## config.mk

```make
export PLATFORM = asap7
export DESIGN_NAME = output_arbiter3
export DESIGN_NICKNAME = d
export VERILOG_FILES = /design/src/rtl/output_arbiter3.sv
export SDC_FILE = /design/constraint.sdc
export NUM_CORES = 1
export LEC_CHECK = 0
export ABC_AREA = 0
export BUFFER_PORTS_ARGS = -buffer_cell BUFx4_ASAP7_75t_R
export CORE_UTILIZATION = 48
export CORNER = TC
export DETAILED_ROUTE_END_ITERATION = 16
export PLACE_DENSITY = 0.83
export SYNTH_ARGS = -nofsm -noshare
export SYNTH_HDL_FRONTEND = slang
export SYNTH_SLANG_ARGS = --single-unit
```

## constraint.sdc

```tcl
# times in ps, capacitances in fF
create_clock -name i_sclk -period 306 [get_ports i_sclk]
set_input_delay 61.2 -clock i_sclk [delete_from_list [all_inputs] [get_ports i_sclk]]
set_output_delay 61.2 -clock i_sclk [all_outputs]
set_load 1 [all_outputs]
```

## src/rtl/output_arbiter3.sv

```systemverilog
// Three-input round-robin output arbiter with packet locking and a single
// registered output stage that never drops or overwrites an unaccepted flit.
module output_arbiter3 #(
  parameter int DataWidth  = 36,
  parameter bit PacketMode = 1'b1
) (
  input  logic                 i_sclk,
  input  logic                 i_reset,
  input  logic [DataWidth-1:0] i_data1,
  input  logic [DataWidth-1:0] i_data2,
  input  logic [DataWidth-1:0] i_data3,
  input  logic                 i_data_valid1,
  input  logic                 i_data_valid2,
  input  logic                 i_data_valid3,
  output logic                 o_data_ready1,
  output logic                 o_data_ready2,
  output logic                 o_data_ready3,
  output logic [DataWidth-1:0] o_data,
  output logic                 o_data_valid,
  input  logic                 i_data_ready,
  output logic [1:0]           o_grant
);

  typedef enum logic {IDLE, LOCKED} state_t;

  state_t               state_p0, state_nxt;
  logic [1:0]           grant_p0, grant_nxt;
  logic [1:0]           rr_p0, rr_nxt;
  logic [DataWidth-1:0] data_p1;
  logic                 vld_p1;

  logic [2:0]           valid_vec;
  logic [2:0]           ready_vec;
  logic                 load_en;
  logic                 xfer;
  logic                 tail;
  logic [DataWidth-1:0] sel_data;

  // First requester in the order rr, rr+1, rr+2 (wrapping 3->1); 0 if none.
  function automatic logic [1:0] rr_pick(input logic [1:0] rr, input logic [2:0] req);
    logic [1:0] pick;
    logic [1:0] bit_idx;
    int         idx;
    pick = 2'd0;
    for (int i = 2; i >= 0; i--) begin
      idx = int'(rr) + i;
      if (idx > 3) idx = idx - 3;
      bit_idx = 2'(idx - 1);
      if (req[bit_idx]) pick = 2'(idx);
    end
    return pick;
  endfunction

  function automatic logic [1:0] rr_after(input logic [1:0] owner);
    return (owner == 2'd3) ? 2'd1 : owner + 2'd1;
  endfunction

  assign valid_vec = {i_data_valid3, i_data_valid2, i_data_valid1};
  assign load_en   = !vld_p1 || i_data_ready;

  assign o_data_ready1 = (grant_p0 == 2'd1) && load_en;
  assign o_data_ready2 = (grant_p0 == 2'd2) && load_en;
  assign o_data_ready3 = (grant_p0 == 2'd3) && load_en;
  assign ready_vec     = {o_data_ready3, o_data_ready2, o_data_ready1};

  assign xfer = |(ready_vec & valid_vec);
  assign tail = sel_data[DataWidth-1];

  always_comb begin
    sel_data = '0;
    case (grant_p0)
      2'd1:    sel_data = i_data1;
      2'd2:    sel_data = i_data2;
      2'd3:    sel_data = i_data3;
      default: sel_data = '0;
    endcase
  end

  always_comb begin
    state_nxt = state_p0;
    grant_nxt = grant_p0;
    rr_nxt    = rr_p0;
    case (state_p0)
      IDLE: begin
        if (|valid_vec) begin
          state_nxt = LOCKED;
          grant_nxt = rr_pick(rr_p0, valid_vec);
        end
      end
      LOCKED: begin
        // The owner keeps the grant through gaps in its own valid.
        if (xfer && (tail || !PacketMode)) begin
          state_nxt = IDLE;
          grant_nxt = 2'd0;
          rr_nxt    = rr_after(grant_p0);
        end
      end
      default: begin
        state_nxt = IDLE;
        grant_nxt = 2'd0;
      end
    endcase
  end

  // Stage p0: arbitration state
  always_ff @(posedge i_sclk or posedge i_reset) begin
    if (i_reset) begin
      state_p0 <= IDLE;
      grant_p0 <= 2'd0;
      rr_p0    <= 2'd1;
    end else begin
      state_p0 <= state_nxt;
      grant_p0 <= grant_nxt;
      rr_p0    <= rr_nxt;
    end
  end

  // Stage p1: output flit register
  always_ff @(posedge i_sclk or posedge i_reset) begin
    if (i_reset) begin
      data_p1 <= '0;
      vld_p1  <= 1'b0;
    end else if (load_en) begin
      if (xfer) begin
        data_p1 <= sel_data;
        vld_p1  <= 1'b1;
      end else begin
        vld_p1  <= 1'b0;
      end
    end
  end

  assign o_data       = data_p1;
  assign o_data_valid = vld_p1;
  assign o_grant      = grant_p0;

endmodule

```

## asap7_excerpts/config.mk

```make
# From asap7/config.mk (excerpt)
# A value set with ?= is a default, which the design's own settings replace.
export DONT_USE_CELLS          = *x1p*_ASAP7* *xp*_ASAP7*
export DONT_USE_CELLS          += SDF* ICG*
export IO_PLACER_H             ?= M4
export IO_PLACER_V             ?= M5
export MIN_ROUTING_LAYER       ?= M2
export MIN_CLK_ROUTING_LAYER   ?= M4
export MAX_ROUTING_LAYER       ?= M7
```

## asap7_excerpts/tech.lef

```lef
# From asap7/lef/asap7_tech_1x_201209.lef (excerpt)
LAYER M1
  TYPE ROUTING ;
  DIRECTION VERTICAL ;
  PITCH 0.036 ;
  WIDTH 0.018 ;
END M1
LAYER M2
  TYPE ROUTING ;
  DIRECTION HORIZONTAL ;
  WIDTH 0.018 ;
  PITCH 0.045 0.036 ;
END M2
LAYER M3
  TYPE ROUTING ;
  DIRECTION VERTICAL ;
  PITCH 0.036 ;
  WIDTH 0.018 ;
END M3
LAYER M4
  TYPE ROUTING ;
  DIRECTION HORIZONTAL ;
  PITCH 0.048 ;
  WIDTH 0.024 ;
END M4
LAYER M5
  TYPE ROUTING ;
  DIRECTION VERTICAL ;
  PITCH 0.048 ;
  WIDTH 0.024 ;
END M5
LAYER M6
  TYPE ROUTING ;
  DIRECTION HORIZONTAL ;
  PITCH 0.064 ;
  WIDTH 0.032 ;
END M6
LAYER M7
  TYPE ROUTING ;
  DIRECTION VERTICAL ;
  PITCH 0.064 ;
  WIDTH 0.032 ;
  TYPE ROUTING ;
  DIRECTION VERTICAL ;
END M7
# From asap7/lef/asap7sc7p5t_28_R_1x_220121a.lef (excerpt)
SITE asap7sc7p5t
  CLASS CORE ;
  SIZE 0.054 BY 0.270 ;
END asap7sc7p5t
```

## asap7_excerpts/setRC.tcl

```tcl
# From asap7/setRC.tcl (excerpt)
# Resistance in kohm and capacitance in fF, per um of wire. Final timing uses extracted values instead.
set_layer_rc -layer M2 -resistance 4.62311E-02 -capacitance 1.84542E-01
set_layer_rc -layer M3 -resistance 3.63251E-02 -capacitance 1.53955E-01
set_layer_rc -layer M4 -resistance 2.03083E-02 -capacitance 1.89434E-01
set_layer_rc -layer M5 -resistance 1.93005E-02 -capacitance 1.71593E-01
set_layer_rc -layer M6 -resistance 1.18619E-02 -capacitance 1.76146E-01
set_layer_rc -layer M7 -resistance 1.25311E-02 -capacitance 1.47030E-01
set_wire_rc -signal -resistance 3.23151E-02 -capacitance 1.73323E-01
set_wire_rc -clock -resistance 5.13971E-02 -capacitance 1.44549E-01
```

## asap7_excerpts/cells.lib

```liberty
/* Excerpt of the cell library that the flow read, with its values unchanged. Cells: for some kinds
   of gate, the type with the most total area after synthesis of the first run. It also covers part
   of the worst setup path after synthesis of the first run. Some of that path's arcs have their
   delay table, in full. Units and nominal conditions, the same in each file, are given once.
   Everything else is left out. */
/* asap7/lib/NLDM/asap7sc7p5t_AO_RVT_TT_nldm_211120.lib.gz */
library (asap7sc7p5t_AO_RVT_TT_nldm_211120) {
  delay_model : table_lookup;
  capacitive_load_unit (1,ff);
  leakage_power_unit : "1pW";
  time_unit : "1ps";
  voltage_unit : "1V";
  input_threshold_pct_fall : 50;
  input_threshold_pct_rise : 50;
  nom_temperature : 25;
  nom_voltage : 0.7;
  output_threshold_pct_fall : 50;
  output_threshold_pct_rise : 50;
  slew_lower_threshold_pct_fall : 10;
  slew_lower_threshold_pct_rise : 10;
  slew_upper_threshold_pct_fall : 90;
  slew_upper_threshold_pct_rise : 90;
  operating_conditions (PVT_0P7V_25C) {
    process : 1;
    temperature : 25;
    voltage : 0.7;
  }
  cell (AO221x1_ASAP7_75t_R) {
    area : 0.1458;
    leakage_power () {
      value : 116.07;
    }
    pin (Y) {
      direction : output;
      function : "(A1 * A2) + (B1 * B2) + (C)";
    }
    pin (A1) {
      direction : input;
      capacitance : 0.47191;
      rise_capacitance : 0.464921;
      fall_capacitance : 0.47191;
    }
    pin (A2) {
      direction : input;
      capacitance : 0.437606;
      rise_capacitance : 0.435392;
      fall_capacitance : 0.437606;
    }
    pin (B1) {
      direction : input;
      capacitance : 0.517836;
      rise_capacitance : 0.517645;
      fall_capacitance : 0.517836;
    }
    pin (B2) {
      direction : input;
      capacitance : 0.484954;
      rise_capacitance : 0.484954;
      fall_capacitance : 0.479405;
    }
    pin (C) {
      direction : input;
      capacitance : 0.481658;
      rise_capacitance : 0.475252;
      fall_capacitance : 0.481658;
    }
  }
}
/* asap7/lib/NLDM/asap7sc7p5t_INVBUF_RVT_TT_nldm_220122.lib.gz */
library (asap7sc7p5t_INVBUF_RVT_TT_nldm_211120) {
  lu_table_template (delay_template_7x7_x1) {
    variable_1 : input_net_transition;
    variable_2 : total_output_net_capacitance;
  }
  cell (BUFx2_ASAP7_75t_R) {
    area : 0.0729;
    pin (Y) {
      direction : output;
      function : "A";
      timing () {
        related_pin : "A";
        timing_sense : positive_unate;
        timing_type : combinational;
        cell_rise (delay_template_7x7_x1) {
          index_1 ("5, 10, 20, 40, 80, 160, 320");
          index_2 ("1.44, 2.88, 5.76, 11.52, 23.04, 46.08, 92.16");
          values ( \
            "17.1391, 20.4947, 26.5415, 38.1179, 60.9729, 106.576, 197.685", \
            "18.9382, 22.2233, 28.3809, 39.8884, 62.7182, 108.327, 199.436", \
            "22.2077, 25.515, 31.5351, 43.0399, 65.9169, 111.526, 202.637", \
            "27.6291, 31.04, 37.1229, 48.6769, 71.4952, 117.088, 208.215", \
            "34.9755, 38.488, 44.615, 56.2311, 79.1033, 124.755, 215.846", \
            "44.65, 48.4698, 54.6971, 66.3408, 89.2373, 135.164, 226.117", \
            "56.8816, 61.3067, 67.9985, 79.7046, 102.412, 148.057, 239.265" \
          );
        }
      }
    }
    pin (A) {
      direction : input;
      capacitance : 0.534279;
      rise_capacitance : 0.534279;
      fall_capacitance : 0.53423;
    }
  }
  cell (INVx1_ASAP7_75t_R) {
    area : 0.04374;
    leakage_power () {
      value : 51.1588;
    }
    pin (Y) {
      direction : output;
      function : "!A";
    }
    pin (A) {
      direction : input;
      capacitance : 0.619928;
      rise_capacitance : 0.619928;
      fall_capacitance : 0.619647;
    }
  }
}
/* asap7/lib/NLDM/asap7sc7p5t_OA_RVT_TT_nldm_211120.lib.gz */
library (asap7sc7p5t_OA_RVT_TT_nldm_211120) {
  cell (OA21x2_ASAP7_75t_R) {
    area : 0.10206;
    leakage_power () {
      value : 177.822;
    }
    pin (Y) {
      direction : output;
      function : "(A1 * B) + (A2 * B)";
    }
    pin (A1) {
      direction : input;
      capacitance : 0.554684;
      rise_capacitance : 0.547145;
      fall_capacitance : 0.554684;
    }
    pin (A2) {
      direction : input;
      capacitance : 0.584891;
      rise_capacitance : 0.583924;
      fall_capacitance : 0.584891;
    }
    pin (B) {
      direction : input;
      capacitance : 0.572654;
      rise_capacitance : 0.572654;
      fall_capacitance : 0.565111;
    }
  }
}
/* asap7/lib/NLDM/asap7sc7p5t_SEQ_RVT_TT_nldm_220123.lib */
library (asap7sc7p5t_SEQ_RVT_TT_nldm_220123) {
  lu_table_template (delay_template_7x7) {
    variable_1 : input_net_transition;
    variable_2 : total_output_net_capacitance;
  }
  cell (DFFASRHQNx1_ASAP7_75t_R) {
    area : 0.37908;
    leakage_power () {
      value : 288.555;
    }
    pin (QN) {
      direction : output;
      function : "IQN";
      timing () {
        related_pin : "CLK";
        timing_sense : non_unate;
        timing_type : rising_edge;
        cell_fall (delay_template_7x7) {
          index_1 ("5, 10, 20, 40, 80, 160, 320");
          index_2 ("0.72, 1.44, 2.88, 5.76, 11.52, 23.04, 46.08");
          values ( \
            "52.3163, 58.133, 67.2161, 80.6453, 102.26, 141.037, 216.121", \
            "54.0278, 59.8579, 68.9454, 82.3745, 103.994, 142.767, 217.848", \
            "57.3852, 63.2169, 72.3062, 85.7377, 107.359, 146.133, 221.215", \
            "63.0432, 68.8819, 77.9739, 91.4094, 113.046, 151.79, 226.828", \
            "71.2421, 77.1001, 86.1947, 99.6339, 121.274, 160.028, 235.072", \
            "82.509, 88.3227, 97.4044, 110.844, 132.466, 171.227, 246.26", \
            "97.6352, 103.419, 112.47, 125.896, 147.549, 186.348, 261.403" \
          );
        }
      }
    }
    pin (CLK) {
      direction : input;
      capacitance : 0.462899;
      rise_capacitance : 0.462899;
      fall_capacitance : 0.461096;
    }
    pin (D) {
      direction : input;
      capacitance : 0.561679;
      rise_capacitance : 0.561679;
      fall_capacitance : 0.558755;
    }
    pin (RESETN) {
      direction : input;
      capacitance : 0.73979;
      rise_capacitance : 0.73979;
      fall_capacitance : 0.737324;
    }
    pin (SETN) {
      direction : input;
      capacitance : 1.07945;
      rise_capacitance : 1.07724;
      fall_capacitance : 1.07945;
    }
    ff (IQN,IQNN) {
      clear : "!SETN";
      clocked_on : "CLK";
      next_state : "!D";
      preset : "!RESETN";
    }
  }
}
/* asap7/lib/NLDM/asap7sc7p5t_SIMPLE_RVT_TT_nldm_211120.lib.gz */
library (asap7sc7p5t_SIMPLE_RVT_TT_nldm_211120) {
  cell (AND2x2_ASAP7_75t_R) {
    area : 0.08748;
    leakage_power () {
      value : 149.786;
    }
    pin (Y) {
      direction : output;
      function : "(A * B)";
    }
    pin (A) {
      direction : input;
      capacitance : 0.483326;
      rise_capacitance : 0.483326;
      fall_capacitance : 0.470103;
    }
    pin (B) {
      direction : input;
      capacitance : 0.526322;
      rise_capacitance : 0.526025;
      fall_capacitance : 0.526322;
    }
  }
}
```

# Word level (Yosys, flattened, before mapping)
# Cells that the tools add are included.
# W data, S select, Z words.
word_totals:
  register_bits: 42
  output_inout_bits: 42
  word_cells: 65
op_classes:
  n_addsub: 9
  magnitude_cmp: 6
  n_eq_ne: 5
  n_mux: 27
  bitwise: 2
  reduce_logical: 11
ops:
  columns: ["operator", "n"]
  rows:
  - ["$pmux W36 S3", 1]
  - ["$mux W2", 15]
  - ["$sub A2 B2 Y2 const B", 6]
  - ["$lt A2 B3 Y1 const B", 3]
  - ["$bmux W1 S2", 3]
  - ["$gt A3 B2 Y1 const B", 2]
  - ["$mux W1", 6]
  - ["$reduce_and A2 Y1", 3]
  - ["$reduce_or A3 Y1", 2]
  - ["$eq A2 B2 Y1 const B", 2]
  - ["$logic_and A1 B1 Y1", 4]
  - ["$pmux W2 S2", 1]
  - ["$add A2 B1 Y3 const B", 1]
  - ["$add A2 B2 Y3 const B", 1]
  - ["$and A3 B3 Y3", 1]
  - ["$add A2 B1 Y2 const B", 1]
  - ["$eq A2 B1 Y1 const B", 1]
  - ["$gt A2 B2 Y1 const B", 1]
  - ["$ne A2 B1 Y1 const B", 1]
  - ["$ne A2 B2 Y1 const B", 1]
  - ["$pmux W1 S2", 1]
  - ["$logic_not A1 Y1", 1]
  - ["$logic_or A1 B1 Y1", 1]
  - ["$not A1 Y1", 1]

# Logic depth before layout (Yosys ltp)
# Gate-level depths: netlist of the first run.
logic_depth:
  word_depth: 13
  depth_mapped: 7
  mapped_depth_nobuf: 5

# Least setup slack after synthesis of the first run
# No wires, ideal clock.
synth_path:
  path_type: "register to output"
  startpoint: "reg grant_p0[0] (netlist: o_grant[0])"
  endpoint: "out o_data_ready1"
  arrival_ps: 196.2
  required_time_ps: 244.8
  setup_slack_ps: 48.6
  stages_incl_launch_ff: 5
  path_buffers: 2
  cell_sequence: "DFFASRHQNx1 -> INVx1 -> BUFx2 -> BUFx2 -> AND3x1"
synth_via:
  elab_chain_len: 2
synth_rtl:
  columns: ["item", "line", "source"]
  rows:
  - ["start: declaration", "27", "logic [1:0] grant_p0, grant_nxt;"]
  - ["start signal: assignment", "113", "grant_p0 <= grant_nxt;"]
  - ["$eq A2 B1 Y1", "61", "assign o_data_ready1 = (grant_p0 == 2'd1) && load_en;"]
  - ["$logic_and A1 B1 Y1", "61", null]
  - ["end: declaration", "15", "output logic o_data_ready1,"]
# Every way passes these cells.

# Worst setup path in the final report of the first run
layout_path:
  startpoint: "reg grant_p0[1] (netlist: o_grant[1])"
  endpoint: "out o_data_ready3"
layout_via:
  elab_chain_len: 2
layout_rtl:
  columns: ["item", "line", "source"]
  rows:
  - ["$eq A2 B2 Y1", "63", "assign o_data_ready3 = (grant_p0 == 2'd3) && load_en;"]
  - ["$logic_and A1 B1 Y1", "63", null]
  - ["end: declaration", "17", "output logic o_data_ready3,"]
# Every way passes these cells.

# The excerpt's cells in the synthesized netlist of the first run
synth_cell_usage:
  columns: ["cell", "n", "total_area_um2"]
  rows:
  - ["DFFASRHQNx1", 42, 15.921]
  - ["AO221x1", 35, 5.103]
  - ["OA21x2", 39, 3.980]
  - ["AND2x2", 41, 3.587]
  - ["INVx1", 43, 1.881]
  - ["BUFx2", 19, 1.385]
  - ["other types (15)", 74, 6.940]
  - ["all cells", 293, 38.797]

# Slew, load and delay along the worst setup path after synthesis of the first run
# No wires, ideal clock.
synth_launch:
  path_type: "register to output"
  launch_clock_arrival_ps: 0.0
synth_arcs:
  columns: ["cell", "pins", "edge_in_out", "input_transition_ps", "load_fF", "arc_delay_ps"]
  rows:
  - ["DFFASRHQNx1", "CLK -> QN", "rise -> fall", 0.0, 3.20, 67.0]
  - ["INVx1", "A -> Y", "fall -> rise", 40.2, 3.69, 31.6]
  - ["BUFx2", "A -> Y", "rise -> rise", 40.2, 4.90, 35.3]
  - ["BUFx2", "A -> Y", "rise -> rise", 25.8, 5.57, 32.8]
  - ["AND3x1", "A -> Y", "rise -> rise", 28.3, 1.00, 29.6]
synth_capture:
  arrival_ps: 196.2
  required_time_ps: 244.8
  setup_slack_ps: 48.6

==> metrics, run 1 <==
status finished clean; CP startpoint o_grant[1]; Die Ht 11.0 um; via density per instance around 6.6; static leakage about 45 nW; vias in the first global route 3509; Std-Cell Rows 33; Bufs on Longest Clock Path 2; worst min path class input pin to async pin; initial core utilization 48.6%; Seq/Total Area, Yosys approximately two fifths; RePlAce Congestion between 0.5 and 0.6; Avg WL per Cell 1.91 um; first-pass GRT wire length between 1.5 and 2 mm; share of cells above drive strength 1 53.9%; Worst path slowest cell DFFASRHQNx1; critical path required time about 240 ps; Post-Route WL 1.05 mm; Synth Area per Inst 0.132 sq um; Post-Synthesis Cells 293; area share of xor/xnor cells in the synthesized design 0%; Post-Syn Area 38.8 sq um; vias post-DR 3652; hpwl dp 832 um; core area ~80 sq um; TritonCTS clock tree done; #FFs+latches synth 42; Worst setup endpoint o_data_ready3; placed cell areas roughly 57 sq um; Crit. End Element primary output; # IOs ~160; part of the cycle the worst path needs 96.3%; Max Cap Viol 0; reg2reg start o_grant[1]; Yosys cell types 21; Worst-Margin Slew roughly 97 ps; setup TNS 0 ps; Adder-Cell Fraction of Synth Area 0%; most common cell after layout, fill and taps aside BUFx4; R2R depth 7; drt drc 0; max_slew headroom 69.5%; FILL cells roughly 440; H-tree depth 2; Max Clk Rate 3.39 GHz; P per Cell Area about 20000 nW/um^2; Final Instance Area 58.5 sq um; final setup vio count 0; synth-to-layout area growth 50.7%; Worst VDD drop approximately 6700 uV; Starting DRT DRC Count 147; die width 11.0 um; Worst EP arrival ~230 ps; Slew Viols, Final 0; critical path class flip-flop to primary output; R2R setup slack approximately 34 ps; Final Hold Fails 0; # nets final slightly below 600; pin count of the biggest net entering global routing 42; final worst slack 11.4 ps; clock root cell BUFx2; most frequent cells in the layout 155 x BUFx4, 42 x INVx1, 42 x DFFASRHQNx1, 42 x TIEHIx1; post-synthesis compound-gate area fraction 34.3%; Final min period 295 ps; drt first pass iters 4; Register Area approximately 16 sq um; Die Area 121 sq um; Sink Count 42; final clock skew 5.58 ps; r2r endpoint o_data[3]; total CTS buffers 5; grt ovf 0; Place WS between 20 and 30 ps; number of I/O port buffers 155; Critical Path, Cell by Cell INVx2 > BUFx3 > AND3x1 > BUFx4; largest family of logic cells by synthesized area compound AO/OA/AOI/OAI gates; RSZ-0062 raised after global routing false; simple-gate portion of the synthesized area 14.1%; max incr delay on CP slightly above 70 ps; later-pin clock latency in the skew report around 54 ps; clk slew on worst S/H paths 38 ps; CP Launch Type flip-flop; antenna-violating nets left 0; area of the multi-input gates about 19 sq um; crit-path max FO 15; ANT cells 0; yosys warns 1; GRT Overall Usage a little over a tenth
## cells by family after synthesis
group,count (synthesis)
AOI/OAI and AO/OA,120
buffers and inverters,70
DFF,42
other,1
and+or+nand+nor,60
## critical path, delay by kind of cell (launching register included)
| kind | cells | cell delay (ps) |
|---|---|---|
| buffers and inverters | 3 | 77 |
| flip-flops | 1 | 72 |
| AND/OR/NAND/NOR | 1 | 29 |
## metrics by stage
| stage | instances | hold WS, ps | utilization, % | total power, mW |
|---|---|---|---|---|
| after floorplan | 334 | 74.0 | - | 0.842 |
| after global placement | 539 | 71.7 | 71.8 | 1.06 |
| after detailed placement | 539 | 71.7 | 71.8 | 1.06 |
| after CTS | 550 | 14.3 | 73.1 | 1.16 |
| after global routing | 550 | 11.7 | 73.2 | 1.20 |
| final | 550 | 14.8 | 73.2 | 1.16 |
## synth_stat cells
cell | n | share of area (%)
INVx1 | 43 | 4.8
AND3x1 | 3 | 0.68
AOI22x1 | 2 | 0.75
OR2x2 | 2 | 0.45
OR5x1 | 2 | 0.60
INVx2 | 1 | 0.15
AO21x1 | 41 | 9.2
AND2x2 | 41 | 9.2
TIEHIx1 | 1 | 0.11
OR3x1 | 2 | 0.45
OA21x2 | 39 | 10
NOR3x1 | 1 | 0.41
DFFASRHQNx1 | 42 | 41
AO221x1 | 35 | 13
AO32x1 | 3 | 0.90
NAND2x1 | 6 | 1.4
NOR2x1 | 2 | 0.45
BUFx3 | 5 | 1.1
BUFx2 | 19 | 3.6
OR2x6 | 1 | 0.45
BUFx6f | 2 | 0.75
## layout make-up
cell class / count / share of cell area (%)
Timing Repair Buffer: 168 / 29.5
Sequential cell: 42 / 27.2
Inverter: 44 / 3.34
Clock buffer: 8 / 1.40
Tap cell: 66 / 3.29
Multi-Input combinational cell: 180 / 32.1
Tie cell: 42 / 3.14
## registers in the layout, summed over array words and instances, names as in the netlist
signal / count
state_p0: 1
o_data_valid: 1
o_grant: 2
rr_p0: 2
o_data: 36
## what timing repair did
action,in CTS,in global routing
setup buffers,3,0
hold buffers,0,0
setup endpoints to repair,2,2
resized for setup,0,1
pin swaps,0,0
## how the worst min path moves through the flow
| stage | endpoint | slack (ps) | cells after the start |
|---|---|---|---|
| finish | o_data[12] | 15 | 2 |
| global route | o_data[12] | 12 | 2 |
| CTS | o_data[12] | 14 | 2 |
| detailed placement | o_data[20] | 72 | 2 |
| global placement | o_data[21] | 72 | 2 |
| floorplan | o_data[0] | 74 | 2 |
## power breakdown
group	switching [mW]	internal (mW)
Sequential	0.0319	0.295
Combinational	0.311	0.430
Clock	0.0503	0.0444
## layer usage
metal / GRT usage (%) / routed length, um / part of all wire [%] / up-vias
M2: 21.5 / 334 / 32 / 1852
M7: 0 / 0 / 0 / -
M1: - / - / - / 1355
M4: 2.68 / 100 / 9.5 / 130
M6: 0 / 0 / 0 / 0
M3: 20.6 / 492 / 47 / 315
M5: 7.18 / 122 / 12 / 0
(Power assumes the default switching activity.)
==> inputs of run 2 (changes only) <==
--- a/config.mk
+++ b/config.mk
@@ -7,10 +7,10 @@
 export LEC_CHECK = 0
 export ABC_AREA = 0
 export BUFFER_PORTS_ARGS = -buffer_cell BUFx4_ASAP7_75t_R
-export CORE_UTILIZATION = 48
+export CORE_UTILIZATION = 43
 export CORNER = TC
 export DETAILED_ROUTE_END_ITERATION = 16
-export PLACE_DENSITY = 0.83
+export PLACE_DENSITY = 0.79
 export SYNTH_ARGS = -nofsm -noshare
 export SYNTH_HDL_FRONTEND = slang
 export SYNTH_SLANG_ARGS = --single-unit
==> constraint.sdc (replaced) <==
# times in ps, capacitances in fF
create_clock -name i_sclk -period 239 [get_ports i_sclk]
set_input_delay 47.8 -clock i_sclk [delete_from_list [all_inputs] [get_ports i_sclk]]
set_output_delay 47.8 -clock i_sclk [all_outputs]
set_load 1 [all_outputs]
==> run 2 against run 1 <==
  * The run now ends with negative setup slack unresolved
  * Critical endpoint is now rr_p0[0]
  * Sequential cell count unchanged
  * Clock skew down 0.37 ps
  * Setup slack worse by 37 ps
==> metrics, run 2 (same netlist as run 1, synthesis figures left out) <==
Starting DRT DRC Count 107; setup TNS -731 ps; Place WS -10.8 ps; Avg WL per Cell 1.97 um; CP startpoint o_grant[1]; Post-CTS Hold Buffers 0; final clock skew about 5.2 ps; # IOs around 160; R2R setup slack -26 ps; synth-to-layout area growth 59.2%; TritonCTS clock tree done; Worst path slowest cell DFFASRHQNx1; Worst EP arrival 318 ps; drt first pass iters 4; critical path's most frequent cell BUFx6f; max_slew headroom 68.7%; vias post-DR about 3.8k; switching power 539 uW; hpwl dp ~860 um; part of the cycle the worst path needs 111%; via density per instance between 6 and 7; Max Clk Rate 3.78 GHz; failing checks negative setup slack; CP Launch Type flip-flop; final worst slack -25.7 ps; Die Ht ~11 um; M2 WL 353 um; antenna-violating nets left 0; max reg flops 36; H-tree depth 2; combinational share of power 66.5%; Crit. End Element flip-flop; M4 routed WL 144 um; worst min path class input pin to async pin; GRT Overall Usage 9.92%; drt drc 0; sw frac 33.3%; Std-Cell Rows 34; Sink Count 42; vias in the first global route approximately 3.6k; clk slew on worst S/H paths 37 ps; Critical Path, Cell by Cell INVx2 > AND3x2 > AOI22x1 > BUFx6f > BUFx6f > OR5x1 > OA21x2; placed cell areas 58.4 sq um; Bufs on Longest Clock Path 2; grt ovf 0; critical path required time approximately 290 ps; Worst-Margin Slew 100 ps; Final Instance Area 61.8 sq um; Post-Route WL 1.13 mm; Clock power frac 7.6%; P per Cell Area 26200 nW/um^2; first-pass GRT wire length ~1.7 mm; Max Cap Viol 0; most frequent cells in the layout 152 x BUFx4, 42 x DFFASRHQNx1, 42 x TIEHIx1; ANT cells 0; clock root cell BUFx2; share of total power in sequential cells between 20% and 30%; Slew Viols, Final 0; RePlAce Congestion 0.549; max incr delay on CP 75 ps; Die Area 132 sq um; M3 Wirelength 520 um; core area 86.8 sq um; status complete, but fails checks; initial core utilization approximately 45%; pin count of the biggest net entering global routing 26; final setup vio count 46; most common cell after layout, fill and taps aside BUFx4; # nets final ~620; Pint 1.08 mW; RSZ-0062 raised after global routing true; reg2reg start o_grant[1]; share of cells above drive strength 1 between 50% and 60%; static leakage approximately 51 nW; die width roughly 11 um; number of I/O port buffers 155; crit-path max FO 6; Final min period roughly 260 ps; Final Hold Fails 0; Worst VDD drop 6620 uV; total CTS buffers 5; later-pin clock latency in the skew report 55 ps; critical path class flip-flop to flip-flop
run 2: layout make-up:
type,count,area [sq um]
multi-input combinational,180,18.8
inverter,44,1.97
tie,42,1.84
clock inverter,1,0.0875
sequential,42,15.9
tap,68,1.98
fill,475,25.0
timing repair buffer,190,20.4
clock buffer,7,0.744
run 2: final timing paths:
path,end,cells after the start
min reg2reg,o_data[21],2
min in group i_sclk,o_data[19],3
max,rr_p0[0],7
max reg2reg,rr_p0[0],7
max in group asynchronous,o_data[2],3
min,o_data_valid,2
run 2: worst max-delay path: cells and delay by family (launching register included):
| kind | cells | cell delay, ps |
|---|---|---|
| AOI/OAI and AO/OA | 2 | 37 |
| buffers and inverters | 3 | 68 |
| and+or+nand+nor | 2 | 81 |
| DFF | 1 | 75 |
run 2: routing by layer:
layer  part of all wire (%)  track usage (%)
M6                        0                0
M5                       10             6.03
M2                       31             20.6
M4                       13             3.17
M7                        0                0
M3                       46             19.3
run 2: power by group through the flow:
stage / Combinational, mW / Sequential [mW] / Clock [mW]
2_1_floorplan: 0.679 / 0.420 / 0
3_3_place_gp: 0.960 / 0.426 / 0
3_5_place_dp: 0.969 / 0.428 / 0
4_1_cts: 1.02 / 0.419 / 0.125
5_1_grt: 1.12 / 0.424 / 0.131
6_report: 1.08 / 0.419 / 0.123
run 2: what timing repair did:
action | in CTS | in global routing
pin swaps | 9 | 2
setup buffers | 8 | 3
gates cloned | 1 | 4
setup endpoints to repair | 46 | 46
gates resized for setup | 14 | 21
run 2: through the flow:
stage / cells / util (%) / power, mW / hold slack (ps)
finish: 574 / 71.2 / 1.62 / 12.4
global route: 574 / 71.2 / 1.68 / 9.81
CTS: 567 / 69.6 / 1.56 / 13.0
detailed placement: 550 / 67.3 / 1.40 / 72.1
global placement: 550 / 67.3 / 1.39 / 71.6
floorplan: 334 / - / 1.10 / 63.8
==> inputs of run 3 (changes only) <==
--- a/config.mk
+++ b/config.mk
@@ -7,10 +7,12 @@
 export LEC_CHECK = 0
 export ABC_AREA = 0
 export BUFFER_PORTS_ARGS = -buffer_cell BUFx4_ASAP7_75t_R
-export CORE_UTILIZATION = 43
+export CELL_PAD_IN_SITES_DETAIL_PLACEMENT = 1
+export CELL_PAD_IN_SITES_GLOBAL_PLACEMENT = 1
+export CORE_UTILIZATION = 32
 export CORNER = TC
 export DETAILED_ROUTE_END_ITERATION = 16
-export PLACE_DENSITY = 0.79
+export PLACE_DENSITY_LB_ADDON = 0.1
 export SYNTH_ARGS = -nofsm -noshare
 export SYNTH_HDL_FRONTEND = slang
 export SYNTH_SLANG_ARGS = --single-unit
==> run 3 against run 2 <==
  * The run still ends with negative setup slack unresolved
  * Wire length rose by 7.5%
  * Count of clock-buffer cells in the layout grew 1
  * Core utilization decreased by 19 points
  * Critical path depth unchanged
  * Via count fell by 2.4%
  * Clock skew fell by 1.8 ps
  * Register-to-register slack lost 5 ps
  * Largest cell class unchanged
==> metrics, run 3 (same netlist as run 1, synthesis figures left out) <==
status complete, but fails checks; failing checks negative setup slack; Final min period 269 ps; vias post-DR roughly 3.7k; WP buf/inv 2; static leakage 50.6 nW; M2 WL 425 um; hpwl dp approximately 930 um; P per Cell Area 26100 nW/um^2; final clock skew 3.39 ps; Slew Viols, Final 0; RSZ-0062 raised after global routing true; number of I/O port buffers around 160; Final Hold Fails 0; placed cell areas 58.9 sq um; Top Metal Used M5; CP Launch Type flip-flop; Register Area ~16 sq um; Final Core Density 52.4%; drt first pass iters 4; WHS 0.360 ps; later-pin clock latency in the skew report 57 ps; grt ovf 0; via density per instance about 6.4; share of cells above drive strength 1 between 50 and 60%; Post-Route WL 1.22 mm; Crit. End Element flip-flop; Worst VDD drop 11800 uV; vias in the first global route a little under 4k; Post-CTS Hold Buffers 0; antenna-violating nets left 0; Die Area 169 sq um; max incr delay on CP 68 ps; critical path's most frequent cell BUFx6f; core area 118 sq um; most frequent cells in the layout 156 x BUFx4, 42 x DFFASRHQNx1, 42 x TIEHIx1; most common cell after layout, fill and taps aside BUFx4; first-pass GRT wire length approximately 1.9 mm; synth-to-layout area growth 59.9%; initial core utilization between 30 and 40%; pin count of the biggest net entering global routing 37; Worst-Margin Slew between 60 and 70 ps; part of the cycle the worst path needs 113%; Std-Cell Rows 40; clk slew on worst S/H paths 24 ps; die width 13.0 um; final worst slack -30.4 ps; drt drc 0; FILL cells 882; # nets final 620; Sink Count 42; M3 Wirelength 553 um; Starting DRT DRC Count about 130; Worst EP arrival 310 ps; GRT Overall Usage 8.86%; critical path required time 279 ps; total CTS buffers 5; # IOs about 160; final setup vio count 46; setup TNS -1154 ps; Avg WL per Cell 2.07 um; max_slew headroom about 79%; worst min path class input pin to async pin; Top Family by Delay on Critical Path compound AO/OA/AOI/OAI gates; Max Cap Viol 0; critical path class flip-flop to flip-flop; Max Clk Rate 3.71 GHz; TritonCTS clock tree done; Critical Path, Cell by Cell OR2x6 > AND3x4 > BUFx6f > AOI22x1 > BUFx6f > AO221x1 > OA21x2; ANT cells 0; RePlAce Congestion between 0.5 and 0.6; H-tree depth 2; area of the multi-input gates 18.9 sq um; clock root cell BUFx4; Bufs on Longest Clock Path 2; Worst path slowest cell DFFASRHQNx1; Final Instance Area 62.0 sq um; M4 routed WL 136 um; Die Ht 13.0 um; crit-path max FO 27; max reg flops 36
## run 3: changes by cell type in the layout (fill, tap and decap cells not counted)
cell,change
INVx4,-1
BUFx12f,-2
BUFx3,+5
BUFx2,-4
AND3x4,+1
BUFx4f,-1
AND3x2,-1
BUFx4,+4
## run 3: power breakdown
group	switching, mW	internal [mW]	leakage, nW	total, mW
Clock	0.0663	0.0734	1.21	0.140
Sequential	0.0415	0.379	7.58	0.420
Combinational	0.428	0.631	41.8	1.06
Total	0.536	1.08	50.6	1.62
## run 3: area by class of cell
type	count	area share, %
clock buffer	8	1.55
timing repair buffer	191	32.4
sequential	42	25.7
tap	80	3.76
tie	42	2.96
multi-input combinational	180	30.5
inverter	44	3.17
## run 3: through the flow
stage | setup slack, ps | total power [mW] | cells
floorplan | -11.7 | 1.10 | 334
global placement | -12.5 | 1.40 | 564
detailed placement | -17.0 | 1.41 | 564
CTS | -27.7 | 1.62 | 585
global route | -36.7 | 1.69 | 587
finish | -30.4 | 1.62 | 587
## run 3: final timing paths
check | startpoint | endpoint | slack (ps) | cells past startpoint
worst min register to register | o_data[1] | o_data[1] | 71 | 2
min in group i_sclk | i_data2[25] | o_data[25] | 36 | 3
worst max register to register | o_data_valid | o_data[6] | -30 | 7
worst min-delay path | i_reset | o_data[26] | 0.4 | 2
max in group asynchronous | i_reset | o_data[3] | 175 | 3
worst max-delay path | o_data_valid | o_data[6] | -30 | 7
## run 3: what timing repair did
| item | CTS | global route |
|---|---|---|
| setup buffers | 12 | 1 |
| setup endpoints to repair | 46 | 46 |
| resized for setup | 21 | 6 |
| gates cloned | 1 | 1 |
| pin swaps | 5 | 4 |
## run 3: routing by layer
| layer | vias to the layer above | global-route usage [%] |
|---|---|---|
| M1 | 1401 | - |
| M5 | 0 | 4.37 |
| M2 | 2001 | 17.3 |
| M7 | - | 0 |
| M3 | 238 | 17.8 |
| M4 | 92 | 4.14 |
| M6 | 0 | 0 |
